--- src/rtl/adder_pkg.sv ---
// Shared types and parameter limits for the pipelined adder.
package adder_pkg;

    typedef enum logic {
        ADD_WRAP = 1'b0,
        ADD_SAT  = 1'b1
    } add_mode_t;

    localparam int unsigned MIN_DATA_W = 8;
    localparam int unsigned MAX_DATA_W = 64;
    localparam int unsigned MIN_STAGES = 1;
    localparam int unsigned MAX_STAGES = 4;

endpackage

--- src/rtl/adder_pipe_stage.sv ---
// One valid/ready register slice; loads whenever it is empty or its downstream slice loads.
module adder_pipe_stage #(
    parameter int unsigned WIDTH      = 33,
    parameter bit          CLEAR_DATA = 1'b0
) (
    input  logic             clk,
    input  logic             rst,
    input  logic [WIDTH-1:0] in_data,
    input  logic             in_valid,
    input  logic             next_load,
    output logic             load,
    output logic [WIDTH-1:0] out_data,
    output logic             out_valid
);

    assign load = !out_valid || next_load;

    // Data only captures real items, so bubbles never overwrite the held value.
    always_ff @(posedge clk) begin
        if (rst) begin
            out_valid <= 1'b0;
            if (CLEAR_DATA) begin
                out_data <= '0;
            end
        end else if (load) begin
            out_valid <= in_valid;
            if (in_valid) begin
                out_data <= in_data;
            end
        end
    end

endmodule

--- src/rtl/pipelined_adder.sv ---
// Unsigned adder with wrap/saturate result and a STAGES-deep valid/ready register pipeline.
module pipelined_adder
    import adder_pkg::*;
#(
    parameter int unsigned DATA_W   = 32,
    parameter int unsigned STAGES   = 2,
    parameter add_mode_t   SAT_MODE = ADD_WRAP
) (
    input  logic              clk,
    input  logic              rst,
    input  logic [DATA_W-1:0] din0,
    input  logic [DATA_W-1:0] din1,
    input  logic              din_valid,
    output logic              din_ready,
    output logic [DATA_W-1:0] dout,
    output logic              dout_ovf,
    output logic              dout_valid,
    input  logic              dout_ready
);

    localparam int unsigned SW   = DATA_W + 1;
    localparam int unsigned LAST = STAGES - 1;

    if (DATA_W < MIN_DATA_W || DATA_W > MAX_DATA_W ||
        STAGES < MIN_STAGES || STAGES > MAX_STAGES) begin : g_bad_param
        $error("pipelined_adder: DATA_W must be 8..64 and STAGES 1..4");
    end

    logic [DATA_W:0]   sum;
    logic [DATA_W-1:0] result;

    always_comb begin
        sum    = {1'b0, din0} + {1'b0, din1};
        result = sum[DATA_W-1:0];
        if (SAT_MODE == ADD_SAT && sum[DATA_W]) begin
            result = '1;
        end
    end

    // Each slice carries {result, carry}; valid travels alongside.
    logic [SW-1:0] stage_data  [STAGES];
    logic          stage_valid [STAGES];
    logic          stage_load  [STAGES];

    for (genvar k = 0; k < STAGES; k++) begin : g_stage
        logic [SW-1:0] in_data;
        logic          in_valid;
        logic          next_load;

        if (k == 0) begin : g_first
            assign in_data  = {result, sum[DATA_W]};
            assign in_valid = din_valid;
        end else begin : g_chain
            assign in_data  = stage_data[k-1];
            assign in_valid = stage_valid[k-1];
        end

        if (k == LAST) begin : g_tail
            assign next_load = dout_ready;
        end else begin : g_body
            assign next_load = stage_load[k+1];
        end

        adder_pipe_stage #(
            .WIDTH      (SW),
            .CLEAR_DATA (k == LAST)
        ) u_stage (
            .clk       (clk),
            .rst       (rst),
            .in_data   (in_data),
            .in_valid  (in_valid),
            .next_load (next_load),
            .load      (stage_load[k]),
            .out_data  (stage_data[k]),
            .out_valid (stage_valid[k])
        );
    end

    assign din_ready  = stage_load[0];
    assign dout       = stage_data[LAST][SW-1:1];
    assign dout_ovf   = stage_data[LAST][0];
    assign dout_valid = stage_valid[LAST];

endmodule

--- config.mk ---
export PLATFORM = asap7
export DESIGN_NAME = pipelined_adder
export DESIGN_NICKNAME = d
export VERILOG_FILES = /design/src/rtl/adder_pkg.sv /design/src/rtl/adder_pipe_stage.sv /design/src/rtl/pipelined_adder.sv
export SDC_FILE = /design/constraint.sdc
export NUM_CORES = 1
export LEC_CHECK = 0
export BUFFER_PORTS_ARGS = -buffer_cell BUFx2_ASAP7_75t_R
export CELL_PAD_IN_SITES_DETAIL_PLACEMENT = 1
export CELL_PAD_IN_SITES_GLOBAL_PLACEMENT = 1
export CORE_UTILIZATION = 44
export CORNER = TC
export CTS_BUF_LIST = BUFx4_ASAP7_75t_R BUFx8_ASAP7_75t_R BUFx16f_ASAP7_75t_R
export DETAILED_ROUTE_END_ITERATION = 6
export GPL_TIMING_DRIVEN = 0
export PLACE_DENSITY_LB_ADDON = 0.2
export SETUP_SLACK_MARGIN = 15.0
export SLEW_MARGIN = 30
export SYNTH_ARGS = -nofsm -noshare
export SYNTH_HDL_FRONTEND = slang
export SYNTH_SLANG_ARGS = --single-unit
--- constraint.sdc ---
# times in ps, capacitances in fF
create_clock -name clk -period 320 [get_ports clk]
set_input_delay 32 -clock clk [delete_from_list [all_inputs] [get_ports clk]]
set_output_delay 32 -clock clk [all_outputs]
set_load 1 [all_outputs]
# After elaboration in Yosys (flattened, before gate mapping)
# Cells that the tools add are included.
# op_classes
n_addsub	1
bitwise_logic	1
reduce_logical	6
# op_table
op	n
$add 32x32->33	1
$reduce_and 3->1	1
$logic_not 1->1	2
$logic_or 1x1->1	2
$reduce_and 2->1	1
$not 1->1	1
# totals
regBits	68
inputBits	68
out_inout_bits	35

# Longest topological paths before layout
# Gate-level depths: netlist (run 1).
# logic_depth
word_depth	4
ltp_mapped	9
depth_no_buf	9

# Modules after synthesis
# A second synthesis (run 1) with hierarchy kept.
# unflattened
cells_unflattened	603
hier_area_um2	75.145
# by_module_without_submodules
mod	n_inst	cells_per_inst	area_per_inst_um2	seq_area_each_um2
pipelined_adder	1	299	35.109	0.000
adder_pipe_stage at g_stage[0].u_stage	1	153	20.106	9.914
adder_pipe_stage at g_stage[1].u_stage	1	151	19.931	9.914

# Worst setup path before layout (run 1)
# OpenSTA, ideal clock, no wires.
# synth_timing
path_type	input to register
from	input din0[0]
to	register g_stage[0].u_stage.out_data[25]
arrival_ps	269.7
setup_slack_ps	30.1
stages	9
n_path_buf	0
path_cell_list	AND2x2 -> FAx1 -> INVx1 -> OA221x2 -> AO211x2 -> OA21x2 -> OA211x2 -> NAND3x1 -> AND3x1
# synth_between
elab_chain_cells	1
# synth_rtl
element	line	source
start, declared	pipelined_adder.sv:11	input logic [DATA_W-1:0] din0,
$add 32x32->33	pipelined_adder.sv:33	sum = {1'b0, din0} + {1'b0, din1};
end signal, assigned	adder_pipe_stage.sv:28	out_data <= in_data;
end, declared	adder_pipe_stage.sv:12	output logic [WIDTH-1:0] out_data,
# Every way passes these cells.
# A chain may end at the register's enable or synchronous reset.

# Final worst setup path (run 1)
# layout_timing
from	register g_stage[0].u_stage.out_valid
to	register g_stage[0].u_stage.out_data[26]
# layout_between
elab_chain_cells	3
# layout_rtl
element	line	source
start, declared	adder_pipe_stage.sv:13	output logic out_valid
start signal, assigned	adder_pipe_stage.sv:26	out_valid <= in_valid;
$logic_not 1->1	adder_pipe_stage.sv:16	assign load = !out_valid || next_load;
$logic_or 1x1->1	adder_pipe_stage.sv:16	
$reduce_and 3->1 (no source line)	-	
# Every way passes these cells.

==> results of run 1 <==
[synthesized netlist by cell type, types with 2 or more instances]
| master | n | share of area, % |
|---|---|---|
| BUFx6f | 2 | 0.41 |
| OAI21x1 | 4 | 0.65 |
| BUFx2 | 17 | 1.7 |
| AOI211x1 | 4 | 0.98 |
| AND4x1 | 16 | 2.3 |
| OA211x2 | 40 | 6.5 |
| AO221x1 | 12 | 2.4 |
| AO22x1 | 2 | 0.37 |
| NOR3x1 | 2 | 0.45 |
| NAND3x1 | 2 | 0.45 |
| AND2x2 | 63 | 7.7 |
| OR2x2 | 8 | 0.98 |
| XOR2x1 | 2 | 0.49 |
| OR3x1 | 4 | 0.49 |
| OR4x1 | 6 | 0.86 |
| XNOR2x2 | 7 | 1.6 |
| AND5x1 | 2 | 0.33 |
| AO21x2 | 2 | 0.29 |
| OA21x2 | 31 | 4.4 |
| INVx1 | 42 | 2.6 |
| MAJx2 | 26 | 4.8 |
| AO211x2 | 2 | 0.65 |
| AND3x1 | 26 | 3.2 |
| AO21x1 | 48 | 5.9 |
| NAND2x1 | 61 | 7.5 |
| AO31x2 | 3 | 0.98 |
| NOR2x1 | 5 | 0.61 |
| AOI21x1 | 4 | 0.65 |
| OA31x2 | 2 | 0.61 |
| DFFHQNx1 | 68 | 28 |
| XOR2x2 | 45 | 10 |
[cells in the final DEF (no fill, tap or decap), types with 8 or more instances in the layout]
cell,Yosys,routed
DFFHQNx1,68,68
AND4x1,16,16
INVx1,42,42
MAJx2,26,26
OA211x2,40,40
OR2x2,8,8
AND2x2,63,63
AO221x1,12,12
BUFx4,0,13
AND3x1,26,26
AO21x1,48,48
BUFx2,17,116
XOR2x2,45,45
OA21x2,31,31
NAND2x1,61,61
[stage by stage]
| stage | setup WS, ps | TNS, ps | std cells |
|---|---|---|---|
| floorplan | 30.1 | 0 | 564 |
| global placement | -7.38 | -16.1 | 756 |
| detailed placement | -9.91 | -23.4 | 756 |
| CTS | 17.2 | 0 | 773 |
| global route | 15.7 | 0 | 773 |
| finish | 29.5 | 0 | 773 |
[cell families (layout without fill, tap and decap cells)]
logic type               Yosys count  count (layout)  share of synthesized area [%]
AO/OA/AOI/OAI                    158             158                           25.3
XOR/XNOR                          55              55                           12.4
adder cells (fa/ha/maj)           27              27                           5.06
buffers and inverters             61             178                           4.71
flip-flops                        68              68                           27.7
AND/OR/NAND/NOR                  195             195                           24.8
[flip-flops by register name, indices dropped and copies added, names as in the netlist]
| register | flops |
|---|---|
| g_stage.u_stage.out_data | 66 |
| g_stage.u_stage.out_valid | 2 |
[worst paths after layout]
| path | to | slack, ps | depth (start not counted) |
|---|---|---|---|
| setup / recovery | g_stage[0].u_stage.out_data[26] | 30 | 6 |
| hold reg to reg | g_stage[0].u_stage.out_data[2] | 57 | 1 |
| setup reg to reg | g_stage[0].u_stage.out_data[26] | 30 | 6 |
| hold / removal | g_stage[1].u_stage.out_valid | 7 | 3 |
[metal layers]
layer	routed length [um]	share of wire [%]	up-vias
M7	0	0	-
M6	0	0	0
M5	66	4.5	0
M4	106	7.2	60
M3	679	46	252
M2	626	42	2889
M1	-	-	2202
[timing repair]
item	CTS	global route
hold endpoints to repair	1	0
setup endpoints to repair	0	19
gates resized for setup	0	2
hold buffers	1	0
[power groups by stage]
stage | Clock, uW | Sequential (uW) | Combinational [uW]
floorplan | 0 | 342 | 226
global placement | 0 | 346 | 281
detailed placement | 0 | 346 | 285
CTS | 167 | 337 | 286
global route | 174 | 339 | 299
finish | 164 | 336 | 285
[critical path, delay by kind of cell, from the launching register on]
family | cells | cell delay [ps]
simple gates | 2 | 78
buf+inv | 3 | 95
compound gates | 1 | 38
flops | 1 | 65
[cell type report]
| type | instances | area share, % |
|---|---|---|
| inverters | 42 | 2.21 |
| clock buffers | 14 | 1.80 |
| repair buffers | 101 | 8.85 |
| plain buffers | 19 | 1.87 |
| clock inverters | 2 | 0.140 |
| multi-input cells | 435 | 58.1 |
| well taps | 92 | 3.22 |
| flip-flops and latches | 68 | 23.8 |
==> out/qor.yml, run 1 <==
fmax_mhz: 3440
clockRootBuffer: "BUFx4"
final_core_util_pct: 52.8
track_usage_pct: 8.44
row_count: 46
antenna_cells: 0
ys.flop_type: "DFFHQNx1"
critPathArrivalTime_ps: 339
path_cells: "OR3x1 -> INVx1 -> OR3x1 -> BUFx3 -> BUFx2 -> OA31x2"
dp_hpwl_um: 1290
fin_skew_ps: 4.01
first_pass_iters: 4
hold_start: "dout_ready"
cts_tree: "done"
numCtsBuffers: 9
crit_top_cell: "OR3x1"
initialDrtViolationCount: 127
synth_cells: 564
multi_input_area_um2: 48.3
dieWidth_um: 14.8
cp_slowest_cell: "DFFHQNx1"
clk_latency_ps: 62
fin_nets: 745
area_growth_pct: 16.3
seqCellArea_um2: 19.8
routedWlPerCell_um: 1.91
max_stage_delay_ps: 65
cp-start-kind: "flip-flop"
ys_async_sr_fraction_pct: 0
grt_max_degree: 11
coreArea_um2: 158
power_density_nw_per_um2: 9440
setup_viol: 0
internal-power_uw: 551
placed_area_um2: 81.5
r2r-start: "g_stage[0].u_stage.out_valid"
seqPwrFrac_pct: 42.8
slew_viol_final: 0
path_clk_slew_ps: 19
tightestPinTransition_ps: 55.8
htree_levels: 3
required_ps: 369
routed_wirelength_um: 1480
die_area_um2: 218
ir_drop_mv: 2.29
syn_area_um2: 71.5
vias_per_cell: 6.99
ys_seq_elements: 68
crit_path_end_kind: "flip-flop"
gp_congestion: 0.546
avgSynthCellArea_um2: 0.127
clock_sinks: 68
io_pins: 103
grtUsagem4_pct: 1.96
p_switching_uw: 234
drive_gt1_share_pct: 53.9
synth_nets: 633
status: "finished, final reports clean"
gr-total-overflow: 0
min_period_ps: 290
min_path_type: "input port to flip-flop"
grt_pass1_vias: 5256
seq_area_frac_synth_pct: 27.7
synth_cell_types: 37
gr-max-usage-layer: "M2"
use_m3_pct: 16.3
stdcell_area_um2: 83.2
cts_buffer_depth: 2
critPathKind: "flip-flop to flip-flop"
slew_headroom_pct: 82.6
cap_violations: 0
num_vias: 5403
grt_use_m2_pct: 19.6
fillCellCount: 1140
cts_setup_buffers: 0
p_leak_uw: 0.0676
start_util_pct: 45.4
swShare_pct: 29.8
cp_max_fo: 10
power_uw: 785
power_frac_clock_pct: 20.9
die_y_um: 14.8
drcViolationCount: 0
rsz0062_at_grt: "false"
grt_pass1_wl_um: 2400
postRouteAntennaNets: 0
yosys_warnings: 1
whs_ps: 7.33
crit_start: "g_stage[0].u_stage.out_valid"
comb_power_share_pct: 36.2
hold_viol_final: 0
numPortBuffers: 100
period_share_pct: 90.8
(Power assumes the default switching activity.)
==> run 2, diff against run 1 <==
--- a/config.mk
+++ b/config.mk
@@ -18,4 +18,6 @@
 export SLEW_MARGIN = 30
 export SYNTH_ARGS = -nofsm -noshare
 export SYNTH_HDL_FRONTEND = slang
+export SYNTH_HIERARCHICAL = 1
+export SYNTH_MINIMUM_KEEP_SIZE = 0
 export SYNTH_SLANG_ARGS = --single-unit
==> out/qor.yml, run 2 <==
power_frac_clock_pct: 24.1
final_common_cell: "BUFx2"
routed_wirelength_um: 1530
setup_viol: 0
clock_sinks: 68
start_util_pct: 44.6
status: "finished, final reports clean"
slew_headroom_pct: 83.8
cts_buffer_depth: 2
initialDrtViolationCount: 112
tightestPinTransition_ps: 51.8
top_register: "g_stage.u_stage/out_data"
synth_common_cells: "INVx1, DFFHQNx1, AND2x2"
drcViolationCount: 0
die_area_um2: 227
largest_register_ffs: 66
numPortBuffers: 97
synth_nets: 672
die_y_um: 15.1
ys_seq_elements: 68
drive_gt1_share_pct: 54.8
grt_max_degree: 14
required_ps: 370
coreArea_um2: 169
cts_tree: "done"
dieWidth_um: 15.1
fmax_mhz: 3360
area_growth_pct: 17.0
min_path_type: "input port to flip-flop"
synth_cell_types: 43
fin_setup_tns_ps: 0
critPathArrivalTime_ps: 347
io_pins: 103
power_density_nw_per_um2: 9490
grt_pass1_wl_um: 2520
hold_viol_final: 0
grt_pass1_vias: 5558
critPathKind: "input port to flip-flop"
cap_violations: 0
clockRootBuffer: "BUFx4"
row_count: 48
seqPwrFrac_pct: 38.7
power_uw: 834
synthTopCellsByArea: "DFFHQNx1, XOR2x2, AND2x2"
p_leak_uw: 0.0736
fin_skew_ps: 3.53
seq_area_frac_synth_pct: 26.4
syn_area_um2: 75.1
synth_cells: 603
gr-total-overflow: 0
ys_async_sr_fraction_pct: 0
ir_drop_mv: 2.44
slew_viol_final: 0
routedWlPerCell_um: 1.88
num_vias: 5504
p_switching_uw: 254
dp_hpwl_um: 1310
min_period_ps: 297
postRouteAntennaNets: 0
avgSynthCellArea_um2: 0.125
fin_nets: 783
crit_path_end_kind: "flip-flop"
vias_per_cell: 6.75
clk_latency_ps: 62
placed_area_um2: 85.6
yosysTopAreaCell: "DFFHQNx1"
worst_slack_ps: 22.7
r2r_setup_slack_ps: 78
first_pass_iters: 4
comb_power_share_pct: 37.2
gp_congestion: 0.559
cp-start-kind: "input port"
track_usage_pct: 8.33
yosys_warnings: 34
rsz0062_at_grt: "true"
dp_worst_setup_slack_ps: -48.2
yosysMostFrequentCell: "INVx1"
internal-power_uw: 580
path_clk_slew_ps: 24
cp_max_fo: 4
swShare_pct: 30.4
ys.flop_type: "DFFHQNx1"
final_cell_mix: "BUFx2, INVx1, DFFHQNx1"
antenna_cells: 0
reg.largest.list: "g_stage.u_stage/out_data x66, g_stage.u_stage/out_valid x2"
numCtsBuffers: 9
stdcell_area_um2: 87.9
period_share_pct: 92.9
htree_levels: 3
synth_top_cell_area_share_pct: 26.4
run 2: changes by cell type in the layout (fill, tap and decap cells not counted), moves of 5 or more:
cell / previous run / this run
OA21x2: 31 / 10
AO21x1: 48 / 35
OR4x1: 6 / 0
AND3x1: 26 / 11
INVx1: 42 / 80
BUFx12f: 0 / 5
AND2x2: 63 / 53
AND4x1: 16 / 44
XNOR2x2: 7 / 15
OR2x2: 8 / 14
AO21x2: 2 / 32
NAND2x1: 61 / 40
run 2: worst paths after layout:
path | start | endpoint | cells past startpoint
min reg2reg | g_stage[0].u_stage/out_data[27] | g_stage[0].u_stage/out_data[27] | 2
max reg2reg | g_stage[1].u_stage/out_valid | g_stage[0].u_stage/out_data[21] | 7
min | din_valid | g_stage[0].u_stage/out_data[32] | 3
max | din0[0] | g_stage[0].u_stage/out_data[31] | 12
run 2: logic make-up after synthesis:
logic type,share of synthesized area [%]
and+or+nand+nor,22.1
AOI/OAI and AO/OA,24.2
buffers and inverters,8.87
DFF,26.4
xor gates and xnor gates,13.1
adders and majority gates,5.34
run 2: what timing repair did:
action                                  CTS  global route
endpoints found under the setup margin    0             3
setup buffers                             0             1
hold endpoints to repair                  2             0
hold buffers                              2             0
gates resized for setup                   0             1
run 2: metrics by stage:
step                      hold slack (ps)  util (%)  cells
after global placement               53.4      50.8    796
final                                12.6      52.1    815
after detailed placement             53.7      50.8    796
after CTS                            11.2      52.1    814
after floorplan                      26.7         -    603
after global routing                 10.5      52.1    815
run 2: layout make-up:
type,instances,area [um^2]
timing repair buffer,100,7.30
multi-input combinational,425,48.8
clock buffer,11,1.56
inverter,81,3.56
clock inverter,5,0.452
fill,1219,80.8
tap,96,2.80
sequential,68,19.8
buffer,29,3.57
run 2: critical path, stage by stage:
cell     delay (ps)
BUFx2            19
AND2x4           21
FAx1             20
INVx1            18
AO221x1          39
AO21x2           34
AO32x1           35
NOR3x1           22
OA211x2          35
XNOR2x1          22
AND4x1           30
AO21x2           17
run 2: per-layer routing:
layer | vias to the layer above | GRT usage (%) | wire length [um]
M7 | - | 0 | 0
M6 | 0 | 0 | 0
M5 | 0 | 2.79 | 63
M4 | 70 | 1.81 | 76
M3 | 178 | 17.6 | 771
M2 | 2959 | 18.0 | 621
M1 | 2297 | - | -
run 2: power by group through the flow:
| stage | combinational, uW | sequential, uW | clock (uW) |
|---|---|---|---|
| after detailed placement | 310 | 333 | 0 |
| after CTS | 312 | 323 | 203 |
| final | 310 | 322 | 201 |
| after global routing | 327 | 325 | 211 |
| after floorplan | 249 | 332 | 0 |
| after global placement | 306 | 332 | 0 |
